## src/rtl/input_conditioner.sv

```systemverilog
// Synchronises and debounces the start/clear push-buttons into single-cycle pulses, and hands
// start requests to the sequencer with a one-deep queue and an acknowledge timeout.
module input_conditioner #(
  parameter int unsigned DEBOUNCE_CYCLES = 16,
  parameter int unsigned ACK_TIMEOUT     = 8
) (
  input  logic       clk,
  input  logic       reset,
  input  logic       start_btn,
  input  logic       clear_btn,
  input  logic       running,
  output logic       start,
  output logic       clear,
  output logic       pending,
  output logic       overrun,
  output logic       ack_timeout,
  output logic [7:0] press_count
);

  localparam int unsigned CntW = $clog2(DEBOUNCE_CYCLES);
  localparam int unsigned TmrW = $clog2(ACK_TIMEOUT + 1);
  localparam logic [CntW-1:0] CntMax = CntW'(DEBOUNCE_CYCLES - 1);
  localparam logic [TmrW-1:0] TmrMax = TmrW'(ACK_TIMEOUT);
  localparam int unsigned ChStart = 0;
  localparam int unsigned ChClear = 1;

  typedef enum logic [1:0] {StIdle, StWaitRun, StBusy} state_e;

  logic [1:0]           btn_raw;
  logic [1:0]           sync1_q, sync2_q;
  logic [1:0]           level_q, level_d, level_prev_q;
  logic [1:0][CntW-1:0] cnt_q, cnt_d;
  logic [1:0]           evt;
  logic                 start_evt, clear_evt, issue;

  state_e          state_q, state_d;
  logic [TmrW-1:0] timer_q, timer_d;
  logic            start_q, start_d;
  logic            clear_q, clear_d;
  logic            pending_q, pending_d;
  logic            overrun_q, overrun_d;
  logic            ack_q, ack_d;
  logic [7:0]      count_q, count_d;

  assign btn_raw = {clear_btn, start_btn};

  // A level change is accepted only after DEBOUNCE_CYCLES consecutive differing samples.
  always_comb begin
    level_d = level_q;
    cnt_d   = cnt_q;
    for (int i = 0; i < 2; i++) begin
      if (sync2_q[i] != level_q[i]) begin
        if (cnt_q[i] == CntMax) begin
          level_d[i] = sync2_q[i];
          cnt_d[i]   = '0;
        end else begin
          cnt_d[i] = cnt_q[i] + CntW'(1);
        end
      end else begin
        cnt_d[i] = '0;
      end
    end
  end

  assign evt       = level_q & ~level_prev_q;
  assign start_evt = evt[ChStart];
  assign clear_evt = evt[ChClear];

  // A queued request takes precedence over a fresh one; the fresh one then becomes queued.
  assign issue = (state_q == StIdle) && !running && (start_evt || pending_q);

  always_comb begin
    state_d   = state_q;
    timer_d   = timer_q;
    start_d   = 1'b0;
    clear_d   = clear_evt;
    pending_d = pending_q;
    overrun_d = overrun_q;
    ack_d     = ack_q;
    count_d   = count_q;

    if (clear_evt) begin
      state_d   = StIdle;
      timer_d   = '0;
      pending_d = 1'b0;
      overrun_d = 1'b0;
      ack_d     = 1'b0;
      count_d   = '0;
    end else begin
      if (start_evt && (count_q != 8'hFF)) begin
        count_d = count_q + 8'd1;
      end

      if (issue) begin
        pending_d = pending_q && start_evt;
      end else if (start_evt) begin
        if (pending_q) begin
          overrun_d = 1'b1;
        end else begin
          pending_d = 1'b1;
        end
      end

      case (state_q)
        StIdle: begin
          if (running) begin
            state_d = StBusy;
          end else if (issue) begin
            start_d = 1'b1;
            state_d = StWaitRun;
            timer_d = '0;
          end
        end
        StWaitRun: begin
          if (running) begin
            state_d = StBusy;
          end else if (timer_q == TmrMax) begin
            ack_d   = 1'b1;
            state_d = StIdle;
          end else begin
            timer_d = timer_q + TmrW'(1);
          end
        end
        StBusy: begin
          if (!running) begin
            state_d = StIdle;
          end
        end
        default: state_d = StIdle;
      endcase
    end
  end

  always_ff @(posedge clk or negedge reset) begin
    if (!reset) begin
      sync1_q      <= '0;
      sync2_q      <= '0;
      level_q      <= '0;
      level_prev_q <= '0;
      cnt_q        <= '0;
    end else begin
      sync1_q      <= btn_raw;
      sync2_q      <= sync1_q;
      level_q      <= level_d;
      level_prev_q <= level_q;
      cnt_q        <= cnt_d;
    end
  end

  always_ff @(posedge clk or negedge reset) begin
    if (!reset) begin
      state_q   <= StIdle;
      timer_q   <= '0;
      start_q   <= 1'b0;
      clear_q   <= 1'b0;
      pending_q <= 1'b0;
      overrun_q <= 1'b0;
      ack_q     <= 1'b0;
      count_q   <= '0;
    end else begin
      state_q   <= state_d;
      timer_q   <= timer_d;
      start_q   <= start_d;
      clear_q   <= clear_d;
      pending_q <= pending_d;
      overrun_q <= overrun_d;
      ack_q     <= ack_d;
      count_q   <= count_d;
    end
  end

  assign start       = start_q;
  assign clear       = clear_q;
  assign pending     = pending_q;
  assign overrun     = overrun_q;
  assign ack_timeout = ack_q;
  assign press_count = count_q;

endmodule

```

## config.mk

```make
export PLATFORM = ihp-sg13g2
export DESIGN_NAME = input_conditioner
export DESIGN_NICKNAME = d
export VERILOG_FILES = /design/src/rtl/input_conditioner.sv
export SDC_FILE = /design/constraint.sdc
export NUM_CORES = 1
export LEC_CHECK = 0
export ABC_AREA = 1
export BUFFER_PORTS_ARGS = -buffer_cell sg13g2_buf_4
export CAP_MARGIN = 20
export CELL_PAD_IN_SITES_DETAIL_PLACEMENT = 1
export CELL_PAD_IN_SITES_GLOBAL_PLACEMENT = 2
export CORE_AREA = 20 20 105 108
export DETAILED_ROUTE_END_ITERATION = 10
export DIE_AREA = 0 0 125 128
export GPL_TIMING_DRIVEN = 1
export PLACE_DENSITY = 0.82
export SYNTH_ARGS = -nofsm -noshare
export SYNTH_HDL_FRONTEND = slang
export SYNTH_SLANG_ARGS = --single-unit
```

## constraint.sdc

```tcl
create_clock -name clk -period 2.3 [get_ports clk]
set_clock_uncertainty 0.05 [all_clocks]
set_input_delay 0.46 -clock clk [delete_from_list [all_inputs] [get_ports clk]]
set_output_delay 0.46 -clock clk [all_outputs]
set_load 0.01 [all_outputs]
```

==> results of run 1 <==
placed cells by master (no fill, tap or decap):
master,netlist,layout
dfrbpq_1,35,35
inv_1,24,29
nand2_1,26,26
buf_4,0,26
nor2_1,17,17
nand3_1,14,14
a21oi_1,11,11
nor3_1,9,9
o21ai_1,7,7
buf_1,1,7
nand4_1,5,5
nand2b_1,3,3
xnor2_1,2,2
nand2_2,2,2
inv_2,1,1
nand3b_1,1,1
nor2_2,1,1
nor4_1,1,1
nor3_2,1,1
or2_1,1,1
and2_1,1,1
xor2_1,1,1
mux2_1,1,1
a221oi_1,1,1
area by class of cell:
| type | count | area share, % |
|---|---|---|
| Multi-Input combinational cell | 105 | 28.8 |
| Clock inverter | 5 | 0.840 |
| Sequential cell | 35 | 52.9 |
| Timing Repair Buffer | 24 | 9.18 |
| Clock buffer | 9 | 4.03 |
| Inverter | 25 | 4.26 |
routing by layer:
| metal | wire [µm] | up-vias | track usage [%] |
|---|---|---|---|
| Metal5 | 0 | - | 0 |
| Metal4 | 70 | 0 | 0 |
| Metal3 | 1970 | 14 | 6.57 |
| Metal2 | 2940 | 549 | 13.5 |
| Metal1 | - | 646 | - |
synth_stat cells (all sizes together) (2+ instances only):
library cell | number | area share [%]
a21oi | 11 | 3.6
dfrbpq | 35 | 61
inv | 25 | 4.9
nand2 | 28 | 7.5
nand2b | 3 | 0.97
nand3 | 14 | 4.5
nand4 | 5 | 1.9
nor2 | 18 | 4.8
nor3 | 10 | 3.5
o21ai | 7 | 2.3
xnor2 | 2 | 1.0
where the power goes:
| part | internal, mW | switching [mW] | total, mW |
|---|---|---|---|
| clock | 0.150 | 0.149 | 0.299 |
| combinational | 0.0160 | 0.0194 | 0.0354 |
| sequential | 0.839 | 0.0127 | 0.851 |
| total | 1.00 | 0.181 | 1.19 |
cells by family after synthesis:
group	count (synthesis)	share of synthesized area [%]
simple gates	82	24.8
mux	1	0.650
flops	35	61.4
compound gates	19	6.37
xor+xnor	3	1.56
buf+inv	26	5.20
sequential cells by signal, summed over array words and instances, names as in the netlist:
signal / cells
overrun: 1
clear: 1
cnt_q: 8
sync1_q: 2
state_q: 2
timer_q: 4
level_prev_q: 2
pending: 1
press_count: 8
level_q: 2
sync2_q: 2
ack_timeout: 1
start: 1
worst max-delay path: cells and delay by family, from the launching register on:
kind | cells | cell delay [ns]
DFF | 1 | 0.25
and+or+nand+nor | 7 | 1.08
final timing paths:
path	cells past startpoint	end
max	7	press_count[5]
min in group asynchronous	1	level_prev_q[0]
max reg2reg	7	press_count[5]
min reg2reg	0	sync2_q[0]
min	0	sync2_q[0]
max in group asynchronous	3	cnt_q[5]
==> impl_metrics.env, run 1 <==
export IMPL_cts_resized=0
export IMPL_num_rows=22
export IMPL_reg2reg_slack_ns=0.80
export IMPL_die_h_um=128
export IMPL_hpwl_um=3780
export IMPL_power_density_nw_per_um2=366
export IMPL_crit_fanout=7
export IMPL_vias_per_cell=5.96
export IMPL_ys_warn_count=1
export IMPL_io_buffers=17
export IMPL_max_cap_viol_count=0
export IMPL_nets=205
export IMPL_synth_seq_area_share_pct=61.4
export IMPL_fmax_mhz=668
export IMPL_clock_latency_ns=0.23
export IMPL_ir_drop_v=0.00251
export IMPL_synth_cell_area_um2=2790
export IMPL_synth_cell_type_count=23
export IMPL_status="finished, final reports clean"
export IMPL_syn_nets=171
export IMPL_syn2layout_area_growth_pct=16.0
export IMPL_max_stage_delay_ns=0.32
export IMPL_routed_wl_um=4980
export IMPL_cts_max_level=3
export IMPL_drv_fanout=0
export IMPL_avgSynthCellArea_um2=16.8
export IMPL_placed_cell_area_um2=3080
export IMPL_die_w_um=125
export IMPL_grt_pass1_wl_um=8210
export IMPL_cts_tree="built"
export IMPL_grtUsageTotal_pct=4.77
export IMPL_clkTransAtPathRegs_ns=0.04
export IMPL_crit_arrival_ns=1.56
export IMPL_tightest_slew_ns=0.312
export IMPL_diodes=0
export IMPL_hold_path_class="reg2reg"
export IMPL_drtIter0Drc=61
export IMPL_globalplace_congestion=0.475
export IMPL_layout_min_cycle_time_ns=1.50
export IMPL_postCtsSetupRepairBufs=0
export IMPL_stdcell_count=203
export IMPL_final_hold_viol_count=0
export IMPL_post_place_ws_ns=0.742
export IMPL_end_kind="register"
export IMPL_drt_pre_antenna_iters=4
export IMPL_grt_pass1_vias=1297
export IMPL_fin_crit_sh_pct=65.0
export IMPL_root_buffer="buf_4"
export IMPL_fillers=474
export IMPL_r2r_start="press_count[0]"
export IMPL_drc=0
export IMPL_synth_cells=166
export IMPL_die_area_um2=16000
export IMPL_worstSetupPathType="reg2reg"
export IMPL_register_area_um2=1710
export IMPL_fin_hold_ws_ns=0.146
export IMPL_wl_per_cell_um=24.5
export IMPL_clock_tree_buffer_depth=2
export IMPL_cp_slowest_cell="nand4_1"
export IMPL_tns_ns=0
export IMPL_antenna_found_initial=0
export IMPL_worst_slack_ns=0.804
export IMPL_synth_seq_cells=35
export IMPL_ys_flop_type="dfrbpq_1"
export IMPL_gr_total_overflow=0
export IMPL_postCtsHoldBufs=0
export IMPL_min_delay_start="sync1_q[0]"
export IMPL_rsz0062_at_grt="false"
export IMPL_path_cells="nand3_1 -> nor3_2 -> nand4_1 -> nand2_2 -> nand2_2 -> nand2_1 -> nand2_1"
export IMPL_start_util_pct=39.7
export IMPL_numCtsBuffers=9
export IMPL_report_power_total_mw=1.19
export IMPL_io_pins=18
export IMPL_worst_ep_required_time_ns=2.36
export IMPL_fin_area_um2=3240
export IMPL_nWellTaps=0
export IMPL_maxSlewHeadroom_pct=87.6
export IMPL_drv_slew=0
export IMPL_multi_input_area_um2=933
export IMPL_grt_max_degree=9
export IMPL_startpoint="press_count[0]"
export IMPL_final_util_pct=46.1
export IMPL_setup_violations=0
export IMPL_via_count=1209
export IMPL_ant_nets=0
export IMPL_start_kind="register"
export IMPL_core_um2=7030
export IMPL_cts_sinks=35
export IMPL_leakage_nw=234
export IMPL_dpl_cell_count=189
export IMPL_drive_gt1_share_pct=15.3
(Power assumes the default switching activity.)
==> inputs of run 2 (changes only) <==
--- a/config.mk
+++ b/config.mk
@@ -10,11 +10,11 @@
 export CAP_MARGIN = 20
 export CELL_PAD_IN_SITES_DETAIL_PLACEMENT = 1
 export CELL_PAD_IN_SITES_GLOBAL_PLACEMENT = 2
-export CORE_AREA = 20 20 105 108
+export CORE_AREA = 20 20 107 110
 export DETAILED_ROUTE_END_ITERATION = 10
-export DIE_AREA = 0 0 125 128
+export DIE_AREA = 0 0 127 130
 export GPL_TIMING_DRIVEN = 1
-export PLACE_DENSITY = 0.82
+export PLACE_DENSITY = 0.78
 export SYNTH_ARGS = -nofsm -noshare
 export SYNTH_HDL_FRONTEND = slang
 export SYNTH_SLANG_ARGS = --single-unit
==> constraint.sdc (replaced) <==
create_clock -name clk -period 1.5 [get_ports clk]
set_clock_uncertainty 0.05 [all_clocks]
set_input_delay 0.3 -clock clk [delete_from_list [all_inputs] [get_ports clk]]
set_output_delay 0.3 -clock clk [all_outputs]
set_load 0.01 [all_outputs]
==> run 2 against run 1 <==
  * Cell area increased by 0.67%
  * Hold slack worse by 0.034 ns
  * Register-to-register slack lost 0.61 ns
  * Die area increased by 3.2%
  * Clock power grew 49%
  * Sequential share of layout area fell by 0.35 points
  * Count of clock-buffer cells in the layout unchanged
==> impl_metrics.env, run 2 (synthesis gave the netlist of run 1 again) <==
export IMPL_clkTransAtPathRegs_ns=0.04
export IMPL_end_kind="register"
export IMPL_power_density_nw_per_um2=554
export IMPL_nets=208
export IMPL_fin_crit_sh_pct=87.1
export IMPL_final_common_cell="dfrbpq_1"
export IMPL_mostFrequentLayoutCells="35 x dfrbpq_1, 29 x inv_1, 26 x nand2_1, 26 x buf_4, 17 x nor2_1"
export IMPL_drt_pre_antenna_iters=4
export IMPL_antenna_found_initial=0
export IMPL_rsz0062_at_grt="false"
export IMPL_tightest_slew_ns=0.236
export IMPL_drv_fanout=0
export IMPL_core_um2=7510
export IMPL_worstSetupPathType="reg2reg"
export IMPL_nWellTaps=0
export IMPL_drive_gt1_share_pct=15.0
export IMPL_maxSlewHeadroom_pct=90.6
export IMPL_crit_fanout=7
export IMPL_globalplace_congestion=0.470
export IMPL_start_kind="register"
export IMPL_critPathBufInv=0
export IMPL_drv_slew=0
export IMPL_hold_path_class="in2reg"
export IMPL_start_util_pct=37.2
export IMPL_clock_latency_ns=0.22
export IMPL_fmax_mhz=766
export IMPL_tns_ns=0
export IMPL_path_cells="nand3_1 -> nor3_2 -> nand4_1 -> nand2_2 -> nand2_2 -> nand2_1 -> nand2_1"
export IMPL_crit_arrival_ns=1.37
export IMPL_io_pins=18
export IMPL_grt_pass1_vias=1281
export IMPL_ant_nets=0
export IMPL_via_count=1234
export IMPL_drc=0
export IMPL_cts_sinks=35
export IMPL_cts_resized=0
export IMPL_post_place_ws_ns=0.105
export IMPL_hpwl_um=3670
export IMPL_routed_wl_um=4820
export IMPL_syn2layout_area_growth_pct=16.8
export IMPL_root_buffer="buf_4"
export IMPL_drtIter0Drc=67
export IMPL_leakage_nw=258
export IMPL_diodes=0
export IMPL_worst_slack_ns=0.194
export IMPL_clock_tree_buffer_depth=2
export IMPL_io_buffers=17
export IMPL_num_rows=23
export IMPL_vias_per_cell=5.99
export IMPL_cp_slowest_cell="dfrbpq_1"
export IMPL_layout_min_cycle_time_ns=1.31
export IMPL_postCtsHoldBufs=0
export IMPL_path_delay_family="simple AND/OR/NAND/NOR gates"
export IMPL_die_area_um2=16500
export IMPL_setup_violations=0
export IMPL_max_stage_delay_ns=0.25
export IMPL_die_w_um=127
export IMPL_grt_pass1_wl_um=7930
export IMPL_max_cap_viol_count=0
export IMPL_gr_total_overflow=0
export IMPL_cts_tree="built"
export IMPL_ir_drop_v=0.00521
export IMPL_wl_per_cell_um=23.4
export IMPL_worst_ep_required_time_ns=1.56
export IMPL_status="finished, final reports clean"
export IMPL_grt_max_degree=9
export IMPL_cts_max_level=3
export IMPL_grtUsageTotal_pct=4.33
export IMPL_final_hold_viol_count=0
export IMPL_numCtsBuffers=9
export IMPL_die_h_um=130
export IMPL_postCtsSetupRepairBufs=0
-- run 2: cell types whose count changed in the layout (fill, tap and decap cells not counted) --
cell / delta
buf_1: +3
-- run 2: worst register-to-register path: cells and delay by family, from the launching register on --
kind | cells | stage delay [ns]
DFF | 1 | 0.25
and+or+nand+nor | 7 | 0.89
-- run 2: metrics by stage --
stage | power (mW) | util (%) | cell area [µm²] | hold slack (ns) | instances
CTS | 1.82 | 43.4 | 3260 | 0.106 | 206
floorplan | 1.34 | - | 2790 | 0.134 | 166
finish | 1.81 | 43.4 | 3260 | 0.112 | 206
detailed placement | 1.38 | 41.3 | 3100 | 0.135 | 192
global route | 1.86 | 43.4 | 3260 | 0.0902 | 206
global placement | 1.37 | 41.3 | 3100 | 0.136 | 192
-- run 2: final timing paths --
| kind | to | cells past startpoint | slack [ns] | startpoint |
|---|---|---|---|---|
| min in group asynchronous | sync1_q[1] | 1 | 0.23 | reset |
| max in group asynchronous | overrun | 2 | 0.87 | reset |
| min | sync1_q[1] | 1 | 0.11 | clear_btn |
| max | press_count[5] | 7 | 0.19 | press_count[0] |
| max reg2reg | press_count[5] | 7 | 0.19 | press_count[0] |
| min reg2reg | sync2_q[0] | 0 | 0.15 | sync1_q[0] |
-- run 2: per-layer routing --
| layer | part of all wire [%] | vias up | wire length [µm] | track usage, % |
|---|---|---|---|---|
| Metal2 | 60 | 572 | 2900 | 12.0 |
| Metal4 | 0.95 | 0 | 46 | 0.0556 |
| Metal3 | 39 | 11 | 1880 | 5.90 |
| Metal1 | - | 651 | - | - |
| Metal5 | 0 | - | 0 | 0 |
-- run 2: report_power, final --
group          internal, mW  total [mW]  switching [mW]
registers              1.29        1.31          0.0198
logic                0.0249      0.0554          0.0305
clock network         0.229       0.447           0.218
-- run 2: cell type report --
type | instances | area [µm²]
clock inverters | 5 | 27.2
inverters | 25 | 138
repair buffers | 27 | 319
clock buffers | 9 | 131
fillers | 536 | 4250
flip-flops and latches | 35 | 1710
multi-input cells | 105 | 933
==> inputs of run 3 (changes only) <==
--- a/config.mk
+++ b/config.mk
@@ -14,6 +14,7 @@
 export DETAILED_ROUTE_END_ITERATION = 10
 export DIE_AREA = 0 0 127 130
 export GPL_TIMING_DRIVEN = 1
+export MAX_ROUTING_LAYER = Metal4
 export PLACE_DENSITY = 0.78
 export SYNTH_ARGS = -nofsm -noshare
 export SYNTH_HDL_FRONTEND = slang
==> run 3 against run 2 <==
  * Total power barely moved
  * Sequential share of layout area did not move
  * Clock power barely moved
  * Combinational power barely moved
  * Global-route usage rose by 1.6 points
  * Sequential cell count did not move
  * Cell area did not move
==> impl_metrics.env, run 3 (synthesis gave the netlist of run 1 again) <==
export IMPL_end_kind="register"
export IMPL_globalplace_congestion=0.576
export IMPL_drt_pre_antenna_iters=4
export IMPL_post_place_ws_ns=0.105
export IMPL_drv_fanout=0
export IMPL_fmax_mhz=767
export IMPL_setup_violations=0
export IMPL_multi_input_area_um2=933
export IMPL_final_common_cell="dfrbpq_1"
export IMPL_power_density_nw_per_um2=554
export IMPL_r2r_start="press_count[0]"
export IMPL_tns_ns=0
export IMPL_start_util_pct=37.2
export IMPL_die_w_um=127
export IMPL_diodes=0
export IMPL_ant_nets=0
export IMPL_r2r_end="press_count[5]"
export IMPL_metal4_usage_pct=0.0556
export IMPL_nWellTaps=0
export IMPL_postCtsSetupRepairBufs=0
export IMPL_final_hold_viol_count=0
export IMPL_cts_resized=0
export IMPL_placed_cell_area_um2=3100
export IMPL_syn2layout_area_growth_pct=16.8
export IMPL_grt_pass1_wl_um=7960
export IMPL_report_power_total_mw=1.81
export IMPL_use_metal2_pct=11.9
export IMPL_r2r_cells=7
export IMPL_clkTransAtPathRegs_ns=0.04
export IMPL_leakage_nw=258
export IMPL_drc=0
export IMPL_core_um2=7510
export IMPL_die_h_um=130
export IMPL_ir_drop_v=0.00524
export IMPL_cts_tree="built"
export IMPL_clock_tree_buffer_depth=2
export IMPL_final_util_pct=43.4
export IMPL_hold_depth=1
export IMPL_grt_metal3_usage_pct=5.94
export IMPL_drtIter0Drc=46
export IMPL_die_area_um2=16500
export IMPL_grt_busiest_layer="Metal2"
export IMPL_mostFrequentLayoutCells="35 x dfrbpq_1, 29 x inv_1, 26 x nand2_1, 26 x buf_4, 17 x nor2_1"
export IMPL_grt_max_degree=9
export IMPL_rsz0062_at_grt="false"
export IMPL_grt_pass1_vias=1294
export IMPL_drv_slew=0
export IMPL_vias_per_cell=5.96
export IMPL_register_area_um2=1710
export IMPL_via_count=1228
export IMPL_startpoint="press_count[0]"
export IMPL_hpwl_um=3670
export IMPL_min_delay_start="clear_btn"
export IMPL_postCtsHoldBufs=0
export IMPL_antenna_found_initial=0
export IMPL_num_rows=23
export IMPL_worst_slack_ns=0.197
export IMPL_clock_latency_ns=0.22
export IMPL_io_buffers=17
export IMPL_worst_ep_required_time_ns=1.56
export IMPL_start_kind="register"
export IMPL_maxSlewHeadroom_pct=90.1
export IMPL_min_to="sync1_q[1]"
export IMPL_crit_fanout=7
export IMPL_fin_crit_sh_pct=86.9
export IMPL_layout_min_cycle_time_ns=1.30
export IMPL_cts_sinks=35
export IMPL_crit_arrival_ns=1.36
export IMPL_worstSetupPathType="reg2reg"
export IMPL_drive_gt1_share_pct=15.0
export IMPL_io_pins=18
export IMPL_wl_per_cell_um=23.4
export IMPL_routed_wl_um=4810
export IMPL_hold_path_class="in2reg"
export IMPL_status="finished, final reports clean"
export IMPL_numCtsBuffers=9
export IMPL_reg2reg_slack_ns=0.20
export IMPL_fin_area_um2=3260
export IMPL_tightest_slew_ns=0.247
export IMPL_fillers=536
export IMPL_cts_max_level=3
export IMPL_root_buffer="buf_4"
export IMPL_grtUsageTotal_pct=5.97
export IMPL_gr_total_overflow=0
export IMPL_nets=208
export IMPL_max_cap_viol_count=0
[run 3: worst max path at each step]
stage / slack [ns] / depth (start not counted) / end
2_1_floorplan: 0.33 / 7 / press_count[4]
3_3_place_gp: 0.22 / 10 / timer_q[2]
3_5_place_dp: 0.10 / 10 / timer_q[2]
4_1_cts: 0.16 / 7 / press_count[5]
5_1_grt: 0.03 / 7 / press_count[5]
6_report: 0.20 / 7 / press_count[5]
[run 3: report_power, final]
group / switching [mW] / total [mW] / internal (mW)
Clock: 0.218 / 0.447 / 0.229
Sequential: 0.0198 / 1.31 / 1.29
Combinational: 0.0307 / 0.0556 / 0.0249
Total: 0.268 / 1.81 / 1.54
[run 3: layout make-up]
| class | instances | area share [%] |
|---|---|---|
| flip-flops and latches | 35 | 52.6 |
| inverters | 25 | 4.23 |
| clock inverters | 5 | 0.834 |
| repair buffers | 27 | 9.79 |
| multi-input cells | 105 | 28.6 |
| clock buffers | 9 | 4.00 |
[run 3: critical path: stages, from the launching register on]
cell      delay [ns]
dfrbpq_1        0.25
nand3_1         0.22
nor3_2          0.18
nand4_1         0.19
nand2_2         0.13
nand2_2         0.08
nand2_1         0.04
nand2_1         0.05
[run 3: layer usage]
layer	part of all wire, %	routed length (µm)	vias to the layer above
Metal4	1.5	72	0
Metal1	-	-	651
Metal5	0	0	-
Metal2	60	2870	558
Metal3	39	1870	19
[run 3: through the flow]
step           std cells  hold slack [ns]
2_1_floorplan        166            0.134
3_3_place_gp         192            0.136
3_5_place_dp         192            0.135
4_1_cts              206            0.106
5_1_grt              206           0.0900
6_report             206            0.112
